==> config.mk <==
export PLATFORM = asap7
export DESIGN_NAME = spi_slave_regfile
export DESIGN_NICKNAME = d
export VERILOG_FILES = /design/src/rtl/spi_slave_regfile.sv
export SDC_FILE = /design/constraint.sdc
export NUM_CORES = 1
export LEC_CHECK = 0
export ABC_CLOCK_PERIOD_IN_PS = 260
export BUFFER_PORTS_ARGS = -buffer_cell BUFx2_ASAP7_75t_R
export CAP_MARGIN = 20
export CORE_MARGIN = 1.2
export CORE_UTILIZATION = 56
export CORNER = BC
export DETAILED_ROUTE_END_ITERATION = 10
export PLACE_DENSITY_LB_ADDON = 0.08
export SLEW_MARGIN = 20
export SYNTH_ARGS = -nofsm -noshare
export SYNTH_HDL_FRONTEND = slang
export SYNTH_SLANG_ARGS = --single-unit
==> constraint.sdc <==
# times in ps, capacitances in fF
create_clock -name i_clock -period 260 [get_ports i_clock]
set_input_delay 52 -clock i_clock [delete_from_list [all_inputs] [get_ports i_clock]]
set_output_delay 52 -clock i_clock [all_outputs]
set_load 3 [all_outputs]
==> src/rtl/spi_slave_regfile.sv <==
// SPI mode-0 slave with a small byte register file, WHOAMI at 0x78 and write strobe/frame-error pulses.
// Optional SPI_SLAVE_STATUS_EN adds a saturating frame-error counter readable (write clears) at 0x7F.
module spi_slave_regfile #(
   parameter logic [7:0] WHOAMI_VALUE = 8'h5A,
   parameter int         NUM_REGS     = 16
) (
   input  logic       i_clock,
   input  logic       i_reset,
   input  logic       CS,
   input  logic       SCLK,
   input  logic       MOSI,
   output logic       MISO,
   output logic       o_wr_strobe,
   output logic [6:0] o_wr_addr,
   output logic [7:0] o_wr_data,
   output logic       o_frame_error
);

   typedef enum logic [1:0] {ST_IDLE, ST_ADDR, ST_DATA, ST_WAIT_CS} state_t;

   localparam logic [6:0] NUM_REGS_A = 7'(NUM_REGS);

   state_t      state_q, state_d;
   logic [2:0]  cs_sync_q, sclk_sync_q;
   logic [1:0]  mosi_sync_q;
   logic [7:0]  shift_q, tx_q;
   logic [3:0]  bit_cnt_q;
   logic        rw_q;
   logic [6:0]  addr_q;
   logic        miso_q;
   logic        wr_strobe_q, frame_err_q;
   logic [6:0]  wr_addr_q;
   logic [7:0]  wr_data_q;
   logic [7:0]  regs_q [NUM_REGS];
   logic [7:0]  rd_data;
   logic [7:0]  shift_next;
   logic        cs_s, cs_fall, cs_rise, sclk_rise, sclk_fall, mosi_s;
   logic        in_frame, addr_done, frame_done, abort, wr_hit;
`ifdef SPI_SLAVE_STATUS_EN
   logic [7:0]  err_cnt_q;
`endif

   // Sync chains reset low so CS held low across reset reads as "no fall" and parks in WAIT_CS.
   always_ff @(posedge i_clock) begin
      if (i_reset) begin
         cs_sync_q   <= '0;
         sclk_sync_q <= '0;
         mosi_sync_q <= '0;
      end else begin
         cs_sync_q   <= {cs_sync_q[1:0], CS};
         sclk_sync_q <= {sclk_sync_q[1:0], SCLK};
         mosi_sync_q <= {mosi_sync_q[0], MOSI};
      end
   end

   assign cs_s       = cs_sync_q[1];
   assign cs_fall    = cs_sync_q[2] & ~cs_sync_q[1];
   assign cs_rise    = ~cs_sync_q[2] & cs_sync_q[1];
   assign sclk_rise  = ~sclk_sync_q[2] & sclk_sync_q[1];
   assign sclk_fall  = sclk_sync_q[2] & ~sclk_sync_q[1];
   assign mosi_s     = mosi_sync_q[1];
   assign shift_next = {shift_q[6:0], mosi_s};

   always_ff @(posedge i_clock) begin
      if (i_reset) state_q <= ST_IDLE;
      else         state_q <= state_d;
   end

   always_comb begin
      state_d = state_q;
      case (state_q)
         ST_IDLE:    if (cs_fall)    state_d = ST_ADDR;
                     else if (!cs_s) state_d = ST_WAIT_CS;
         ST_ADDR:    if (cs_rise)    state_d = ST_IDLE;
                     else if (sclk_rise && bit_cnt_q == 4'd7)  state_d = ST_DATA;
         ST_DATA:    if (cs_rise)    state_d = ST_IDLE;
                     else if (sclk_rise && bit_cnt_q == 4'd15) state_d = ST_WAIT_CS;
         ST_WAIT_CS: if (cs_rise)    state_d = ST_IDLE;
         default:    state_d = ST_IDLE;
      endcase
   end

   always_comb begin
      MISO          = (state_q == ST_DATA) ? miso_q : 1'b0;
      o_wr_strobe   = wr_strobe_q;
      o_wr_addr     = wr_addr_q;
      o_wr_data     = wr_data_q;
      o_frame_error = frame_err_q;
   end

   assign in_frame   = (state_q == ST_ADDR) || (state_q == ST_DATA);
   assign addr_done  = (state_q == ST_ADDR) && (state_d == ST_DATA);
   assign frame_done = (state_q == ST_DATA) && (state_d == ST_WAIT_CS);
   // A zero bit count means CS toggled without any SCLK activity: not an error.
   assign abort      = in_frame && cs_rise && (bit_cnt_q != 4'd0);
   assign wr_hit     = frame_done && !rw_q && (addr_q < NUM_REGS_A);

   always_comb begin
      rd_data = 8'h00;
      for (int i = 0; i < NUM_REGS; i++)
         if (shift_next[6:0] == 7'(i)) rd_data = regs_q[i];
      if (shift_next[6:0] == 7'h78) rd_data = WHOAMI_VALUE;
`ifdef SPI_SLAVE_STATUS_EN
      if (shift_next[6:0] == 7'h7F) rd_data = err_cnt_q;
`endif
   end

   always_ff @(posedge i_clock) begin
      if (i_reset) begin
         shift_q     <= '0;
         tx_q        <= '0;
         bit_cnt_q   <= '0;
         rw_q        <= 1'b0;
         addr_q      <= '0;
         miso_q      <= 1'b0;
         wr_strobe_q <= 1'b0;
         frame_err_q <= 1'b0;
         wr_addr_q   <= '0;
         wr_data_q   <= '0;
         for (int i = 0; i < NUM_REGS; i++) regs_q[i] <= 8'h00;
      end else begin
         wr_strobe_q <= wr_hit;
         frame_err_q <= abort;
         if (state_q == ST_IDLE) begin
            bit_cnt_q <= '0;
            miso_q    <= 1'b0;
         end
         if (in_frame && sclk_rise && !cs_rise) begin
            shift_q   <= shift_next;
            bit_cnt_q <= bit_cnt_q + 4'd1;
         end
         if (addr_done) begin
            rw_q   <= shift_next[7];
            addr_q <= shift_next[6:0];
            tx_q   <= rd_data;
         end
         if (state_q == ST_DATA && sclk_fall) begin
            miso_q <= tx_q[7];
            tx_q   <= {tx_q[6:0], 1'b0};
         end
         if (wr_hit) begin
            wr_addr_q <= addr_q;
            wr_data_q <= shift_next;
            for (int i = 0; i < NUM_REGS; i++)
               if (addr_q == 7'(i)) regs_q[i] <= shift_next;
         end
      end
   end

`ifdef SPI_SLAVE_STATUS_EN
   always_ff @(posedge i_clock) begin
      if (i_reset)
         err_cnt_q <= 8'h00;
      else if (abort && err_cnt_q != 8'hFF)
         err_cnt_q <= err_cnt_q + 8'd1;
      else if (frame_done && !rw_q && addr_q == 7'h7F)
         err_cnt_q <= 8'h00;
   end
`endif

endmodule
==> summary.md, run 1 <==
| Metric | Value |
|---|---|
| Post-CTS sizing | 0 |
| Setup_tns | 0 ps |
| Class of the worst hold path | in2reg |
| Vias | 9,325 |
| Core Footprint | 225 um^2 |
| Cell area power density | 16,500 nW/um^2 |
| Detailed Route WL | 3.03 mm |
| CP top delay family | simple AND/OR/NAND/NOR gates |
| Design Power | 2.29 mW |
| Buf/Inv on CP | 0 |
| Ys Warns | 1 |
| Cell Area, Placed | 132 um^2 |
| Global placer's final weighted congestion | 0.596 |
| Post-DP HPWL | 2.08 mm |
| CP Capture Type | flip-flop |
| Crit path required time | 310 ps |
| Post-synthesis instance area | 129 um^2 |
| Layout area overhead | 7.92% |
| Port Buffer Count | 22 |
| Cell count after synthesis | 986 |
| CTS tree | built |
| Largest net degree at the start of global routing | 77 |
| Final-report max-slew violation count | 0 |
| First-pass GRT wire length | 4.63 mm |
| Die ar. | 308 um^2 |
| Clk_skew | 5.73 ps |
| VDD IR max | 0.00622 V |
| Slew of the pin with the lowest slew margin | 164 ps |
| Ant. Diodes | 0 |
| Post-route ant nets | 0 |
| Die Wd | 17.6 um |
| Minimum clock period | 251 ps |
| Final Hold Fails | 0 |
| Status | finished, final reports clean |
| DRC errors left | 0 |
| Vias in the first global route | 8,491 |
| Routed M3 length | 1.52 mm |
| Via/cell ratio | 8.38 |
| Final standard cell area without fillers | 139 um^2 |
| CTS Buffer Depth | 2 |
| Slowest-stage cell, CP | DFFHQNx1 |
| # clock sinks | 183 |
| LEAKAGE | 96.4 nW |
| RSZ-0062 raised after global routing | false |
| M4 wire length | 313 um |
| Crit path kind | reg2reg |
| Worst hold slack | 5.14 ps |
| Fmax | 3990 MHz |
| Post-route insts no fill | 1,113 |
| Crit-path cells | OR3x1 -> OR5x1 -> AO21x2 -> AND2x2 -> AND5x1 -> OR3x1 -> OAI21x1 |
| Tcrit/Tclk final | 0.964 |
| M2 wire length | 1.12 mm |
| Max_slew headroom | 0.487 |
| Post-synthesis sequential area ratio | 0.414 |
| CTS clk-pin slew, worst paths | 15 ps |
| Skew-Pair Late Insertion Delay | 67 ps |
| FF+latch count, synth | 183 |
| Tot GR Track Use | 0.120 |
| Root Buffer | BUFx4 |
| Worst Path Max Fanout | 8 |
| Worst Setup Start Kind | flip-flop |
| Starting Density | 0.574 |
| Max_cap viols | 0 |
| # IOs | 23 |
| Initial DRC Count | 325 |
| Synth unique cells | 37 |
| Std-Cell Rows | 55 |
| Syn_nets | 991 |
| 1st-pass router iterations | 5 |
| Most common cell on crit path | OR3x1 |
| Placed cells | 1,078 |
| Delay of the slowest critical-path stage | 48 ps |
| Htree depth | 4 |
| Final setup viols | 0 |
| Share of cells above drive strength 1 | 0.303 |
| CTS buffer count | 17 |
| Wire per inst | 2.72 um |
| Critical path arrival | 301 ps |
| Die Ht | 17.6 um |
| Total gr overflow | 0 |
| Avg Cell Area, Syn | 0.131 um^2 |
| Count of nets after finishing | 995 |
-- area by class of cell --
type	count	area, um^2
clock inverters	13	2.81
fillers	1144	85.5
well taps	110	3.21
inverters	88	3.88
flip-flops and latches	183	53.4
clock buffers	19	4.24
multi-input cells	624	64.4
repair buffers	76	7.10
-- state kept, by name (all words and copies together), names as in the netlist --
| signal | flops |
|---|---|
| bit_cnt_q | 4 |
| o_frame_error | 1 |
| rw_q | 1 |
| mosi_sync_q | 2 |
| tx_q | 8 |
| o_wr_addr | 7 |
| o_wr_data | 8 |
| regs_q | 128 |
| shift_q | 7 |
| o_wr_strobe | 1 |
| sclk_sync_q | 3 |
| cs_sync_q | 3 |
| addr_q | 7 |
| state_q | 2 |
| miso_q | 1 |
-- synth_stat cells, drive strengths merged --
| library cell | count | share of area |
|---|---|---|
| OA21 | 19 | 0.015 |
| BUF | 91 | 0.056 |
| AOI221 | 4 | 0.0063 |
| OAI22 | 3 | 0.0034 |
| AND2 | 33 | 0.022 |
| OA22 | 14 | 0.016 |
| AO22 | 3 | 0.0031 |
| OA211 | 103 | 0.093 |
| AOI21 | 2 | 0.0018 |
| OR4 | 14 | 0.011 |
| AO221 | 7 | 0.0079 |
| OAI21 | 66 | 0.060 |
| AO21 | 47 | 0.032 |
| NOR3 | 2 | 0.0025 |
| NAND3 | 2 | 0.0025 |
| OR5 | 8 | 0.0072 |
| AOI211 | 2 | 0.0027 |
| OR2 | 12 | 0.0082 |
| OR3 | 115 | 0.078 |
| OA222 | 7 | 0.0095 |
| AND3 | 12 | 0.0092 |
| AND5 | 7 | 0.0063 |
| NAND2 | 106 | 0.072 |
| AO32 | 2 | 0.0018 |
| INV | 88 | 0.030 |
| DFFHQN | 183 | 0.41 |
| OA31 | 2 | 0.0034 |
| NOR2 | 12 | 0.0082 |
| AND4 | 19 | 0.015 |
| XNOR2 | 1 | 0.0012 |
-- per-layer routing --
metal,track usage,share of wire,up-vias
M1,-,-,3495
M2,0.275,0.37,5143
M3,0.248,0.50,610
M4,0.0368,0.10,77
M5,0.0216,0.024,0
M6,0,0,0
M7,0,0,-
-- power by group --
part           leakage [nW]  switching (mW)  internal [mW]
logic                  60.7           0.123         0.0708
clock network          5.57           0.492          0.518
registers              30.1          0.0104           1.08
-- final timing paths --
| path | start | to | slack (ps) | depth (start not counted) |
|---|---|---|---|---|
| max | bit_cnt_q[2] | regs_q[0][39] | 9 | 7 |
| min | i_reset | miso_q | 5 | 2 |
| max reg2reg | bit_cnt_q[2] | regs_q[0][39] | 9 | 7 |
| min reg2reg | sclk_sync_q[0] | sclk_sync_q[1] | 29 | 1 |
-- kinds of logic (layout without fill, tap and decap cells) --
logic type / after synthesis / count (layout) / share of synthesized area
xor+xnor: 1 / 1 / 0.00125
compound gates: 281 / 281 / 0.256
simple gates: 342 / 342 / 0.243
buf+inv: 179 / 196 / 0.0857
flops: 183 / 183 / 0.414
-- metrics by stage --
step | utilization | setup WS [ps]
finish | 0.619 | 9.31
global route | 0.619 | 5.03
CTS | 0.619 | 13.4
detailed placement | 0.587 | 15.6
global placement | 0.587 | 19.2
floorplan | - | 5.10
-- cell usage in the layout, fill, tap and decap left out, types with 4 or more instances in the layout --
cell,count
OR5x1,8
BUFx3,37
AO221x1,7
OAI21x1,66
AOI221x1,4
AND5x1,7
OA22x2,14
AO21x1,46
BUFx6f,14
DFFHQNx1,183
OR2x2,12
BUFx2,25
OA222x2,7
NOR2x1,12
OA211x2,103
INVx1,86
AND4x1,19
AND3x1,10
OR3x1,115
BUFx10,16
NAND2x1,106
OA21x2,19
AND2x2,33
OR4x1,14
-- what timing repair did --
action	CTS	global route
hold endpoints to repair	3	0
hold buffers	3	0
setup buffers	0	0
(Power assumes the default switching activity.)
==> run 2, diff against run 1 <==
--- a/config.mk
+++ b/config.mk
@@ -6,12 +6,13 @@
 export NUM_CORES = 1
 export LEC_CHECK = 0
 export ABC_CLOCK_PERIOD_IN_PS = 260
-export BUFFER_PORTS_ARGS = -buffer_cell BUFx2_ASAP7_75t_R
 export CAP_MARGIN = 20
 export CORE_MARGIN = 1.2
-export CORE_UTILIZATION = 56
+export CORE_UTILIZATION = 57
 export CORNER = BC
 export DETAILED_ROUTE_END_ITERATION = 10
+export DONT_BUFFER_PORTS = 1
+export MAX_ROUTING_LAYER = M5
 export PLACE_DENSITY_LB_ADDON = 0.08
 export SLEW_MARGIN = 20
 export SYNTH_ARGS = -nofsm -noshare
==> run 2 against run 1 <==
Compared with the run above:
- global-route usage grew 3.4 points
- largest cell class unchanged
- utilization grew 0.12 points
- combinational power shrank 4%
- clock skew is essentially flat
- register-to-register slack is essentially flat
- die area shrank 1.5%
- setup slack lost 1.3 ps
- sequential share of layout area grew 0.35 points
- via count grew 0.32%
==> summary.md, run 2 (synthesized netlist as in run 1, its figures left out) <==
| Metric | Value |
|---|---|
| Status | finished, final reports clean (unchanged) |
| Total gr overflow | 0 (unchanged) |
| Setup bufs post-CTS | 0 (unchanged) |
| LEAKAGE | 94.8 nW (was 96.4 nW) |
| Final setup viols | 0 (unchanged) |
| Post-route ant nets | 0 (unchanged) |
| Max_slew headroom | 0.671 (was 0.487) |
| CTS tree | built (unchanged) |
| Final Hold Fails | 0 (unchanged) |
| First-pass GRT wire length | 4.55 mm (was 4.63 mm) |
| Fillcell total | 1,061 (was 1,144) |
| Htree depth | 4 (unchanged) |
| Switching share of power | 0.273 (about the same) |
| # clock sinks | 183 (unchanged) |
| Skew-Pair Late Insertion Delay | 66 ps (was 67 ps) |
| Die ar. | 304 um^2 (was 308 um^2) |
| Worst Setup Start Kind | flip-flop (unchanged) |
| Port Buffer Count | 0 (was 22) |
| Combinational share of power | 0.081 (was 0.084) |
| Starting Density | 0.580 (was 0.574) |
| CTS Buffer Depth | 2 (unchanged) |
| Layout area overhead | 6.97% (was 7.92%) |
| Die Wd | 17.4 um (was 17.6 um) |
| Initial DRC Count | 293 (was 325) |
| Critical path arrival | 303 ps (was 301 ps) |
| Crit path required time | 311 ps (was 310 ps) |
| Minimum clock period | 252 ps (was 251 ps) |
| # IOs | 23 (unchanged) |
| 1st-pass router iterations | 4 (was 5) |
| Max reg flops | 128 (unchanged) |
| Largest net degree at the start of global routing | 98 (was 77) |
| Class of the worst hold path | in2reg (unchanged) |
| Share of cells above drive strength 1 | 0.293 (was 0.303) |
| Core Footprint | 222 um^2 (was 225 um^2) |
| Clk_skew | 5.70 ps (was 5.73 ps) |
| Int Pwr | 1.66 mW (was 1.67 mW) |
| Root Buffer | BUFx4 (unchanged) |
| Ant. Diodes | 0 (unchanged) |
| Slew of the pin with the lowest slew margin | 105 ps (was 164 ps) |
| Vias | 9,355 (was 9,325) |
| Post-DP HPWL | 1.96 mm (was 2.08 mm) |
| CP Capture Type | flip-flop (unchanged) |
| Wire per inst | 2.72 um (about the same) |
| Most frequent cells in the layout | DFFHQNx1 (182), OR3x1 (115), NAND2x1 (106) (was DFFHQNx1 (183), OR3x1 (115), NAND2x1 (106)) |
| Tot GR Track Use | 0.154 (was 0.120) |
| Most flop-heavy register | regs_q (unchanged) |
| Worst Path Max Fanout | 8 (unchanged) |
| Setup ws final | 8.02 ps (was 9.31 ps) |
| CTS clk-pin slew, worst paths | 15 ps (about the same) |
| Final core utilization | 0.620 (was 0.619) |
| Max_cap viols | 0 (unchanged) |
| DRC errors left | 0 (unchanged) |
| Count of nets after finishing | 975 (was 995) |
| VDD IR max | 0.00723 V (was 0.00622 V) |
| Commonest non-fill, non-tap cell in the layout | DFFHQNx1 (unchanged) |
| Setup_tns | 0 ps (unchanged) |
| NetSw | 0.624 mW (was 0.625 mW) |
| RSZ-0062 raised after global routing | false (unchanged) |
| Crit path kind | reg2reg (unchanged) |
| CTS buffer count | 17 (unchanged) |
| Via/cell ratio | 8.56 (was 8.38) |
| Global placer's final weighted congestion | 0.686 (was 0.596) |
| Cell area power density | 16,600 nW/um^2 (was 16,500 nW/um^2) |
| Detailed Route WL | 2.97 mm (was 3.03 mm) |
| Sequential power share | 0.477 (was 0.475) |
| Tcrit/Tclk final | 0.969 (was 0.964) |
| Worst slack at placement | 12.0 ps (was 15.6 ps) |
| Vias in the first global route | 8,309 (was 8,491) |
| Final-report max-slew violation count | 0 (unchanged) |
| Fmax | 3970 MHz (was 3990 MHz) |
| Die Ht | 17.4 um (was 17.6 um) |
| Std-Cell Rows | 55 (unchanged) |
| Clock power frac | 0.442 (was 0.441) |
[run 2: metrics by stage]
stage | hold slack, ps | instance area [um^2] | total power, mW | std cells
detailed placement | 33.0 | 130 | 1.29 | 1051
finish | 7.68 | 138 | 2.28 | 1093
floorplan | 32.8 | 129 | 1.28 | 986
global placement | 32.9 | 130 | 1.29 | 1051
CTS | 5.07 | 137 | 2.28 | 1093
global route | 5.59 | 138 | 2.32 | 1093
[run 2: cell type report]
type                       count  area, um^2  area share
timing repair buffer          56        5.39      0.0392
inverter                      88        3.88      0.0282
sequential                   183        53.4       0.387
clock buffer                  19        4.24      0.0308
multi-input combinational    624        64.7       0.470
tap                          110        3.21      0.0233
clock inverter                13        2.92      0.0212
[run 2: final timing paths]
kind / startpoint / endpoint / slack [ps] / cells past startpoint
min reg2reg: mosi_sync_q[0] / mosi_sync_q[1] / 31 / 1
max: bit_cnt_q[0] / regs_q[0][60] / 8 / 7
min: i_reset / tx_q[4] / 8 / 3
max reg2reg: bit_cnt_q[0] / regs_q[0][60] / 8 / 7
[run 2: worst max-delay path, cell delays in order (launching register included)]
cell,delay (ps)
DFFHQNx2,53
OR3x1,29
OR5x1,34
AO21x2,25
AND2x2,25
AND4x1,31
OR3x1,29
OAI21x1,7
[run 2: routing by layer]
metal / up-vias / GRT usage / wire length, um
M1: 3455 / - / -
M2: 5216 / 0.273 / 1110
M3: 620 / 0.248 / 1490
M4: 64 / 0.0371 / 336
M5: 0 / 0.0144 / 36
M6: 0 / - / 0
M7: - / - / 0
[run 2: timing repair]
item                                    4_1_cts  5_1_grt
hold endpoints to repair                     30        0
hold buffers                                 10        0
gates resized for setup                       0        4
endpoints found under the setup margin        0       15
[run 2: power groups by stage]
stage	registers, mW	logic [mW]	clock network (mW)
after floorplan	1.12	0.158	0
after global placement	1.12	0.168	0
after detailed placement	1.13	0.169	0
after CTS	1.09	0.182	1.01
after global routing	1.09	0.191	1.04
final	1.09	0.185	1.01
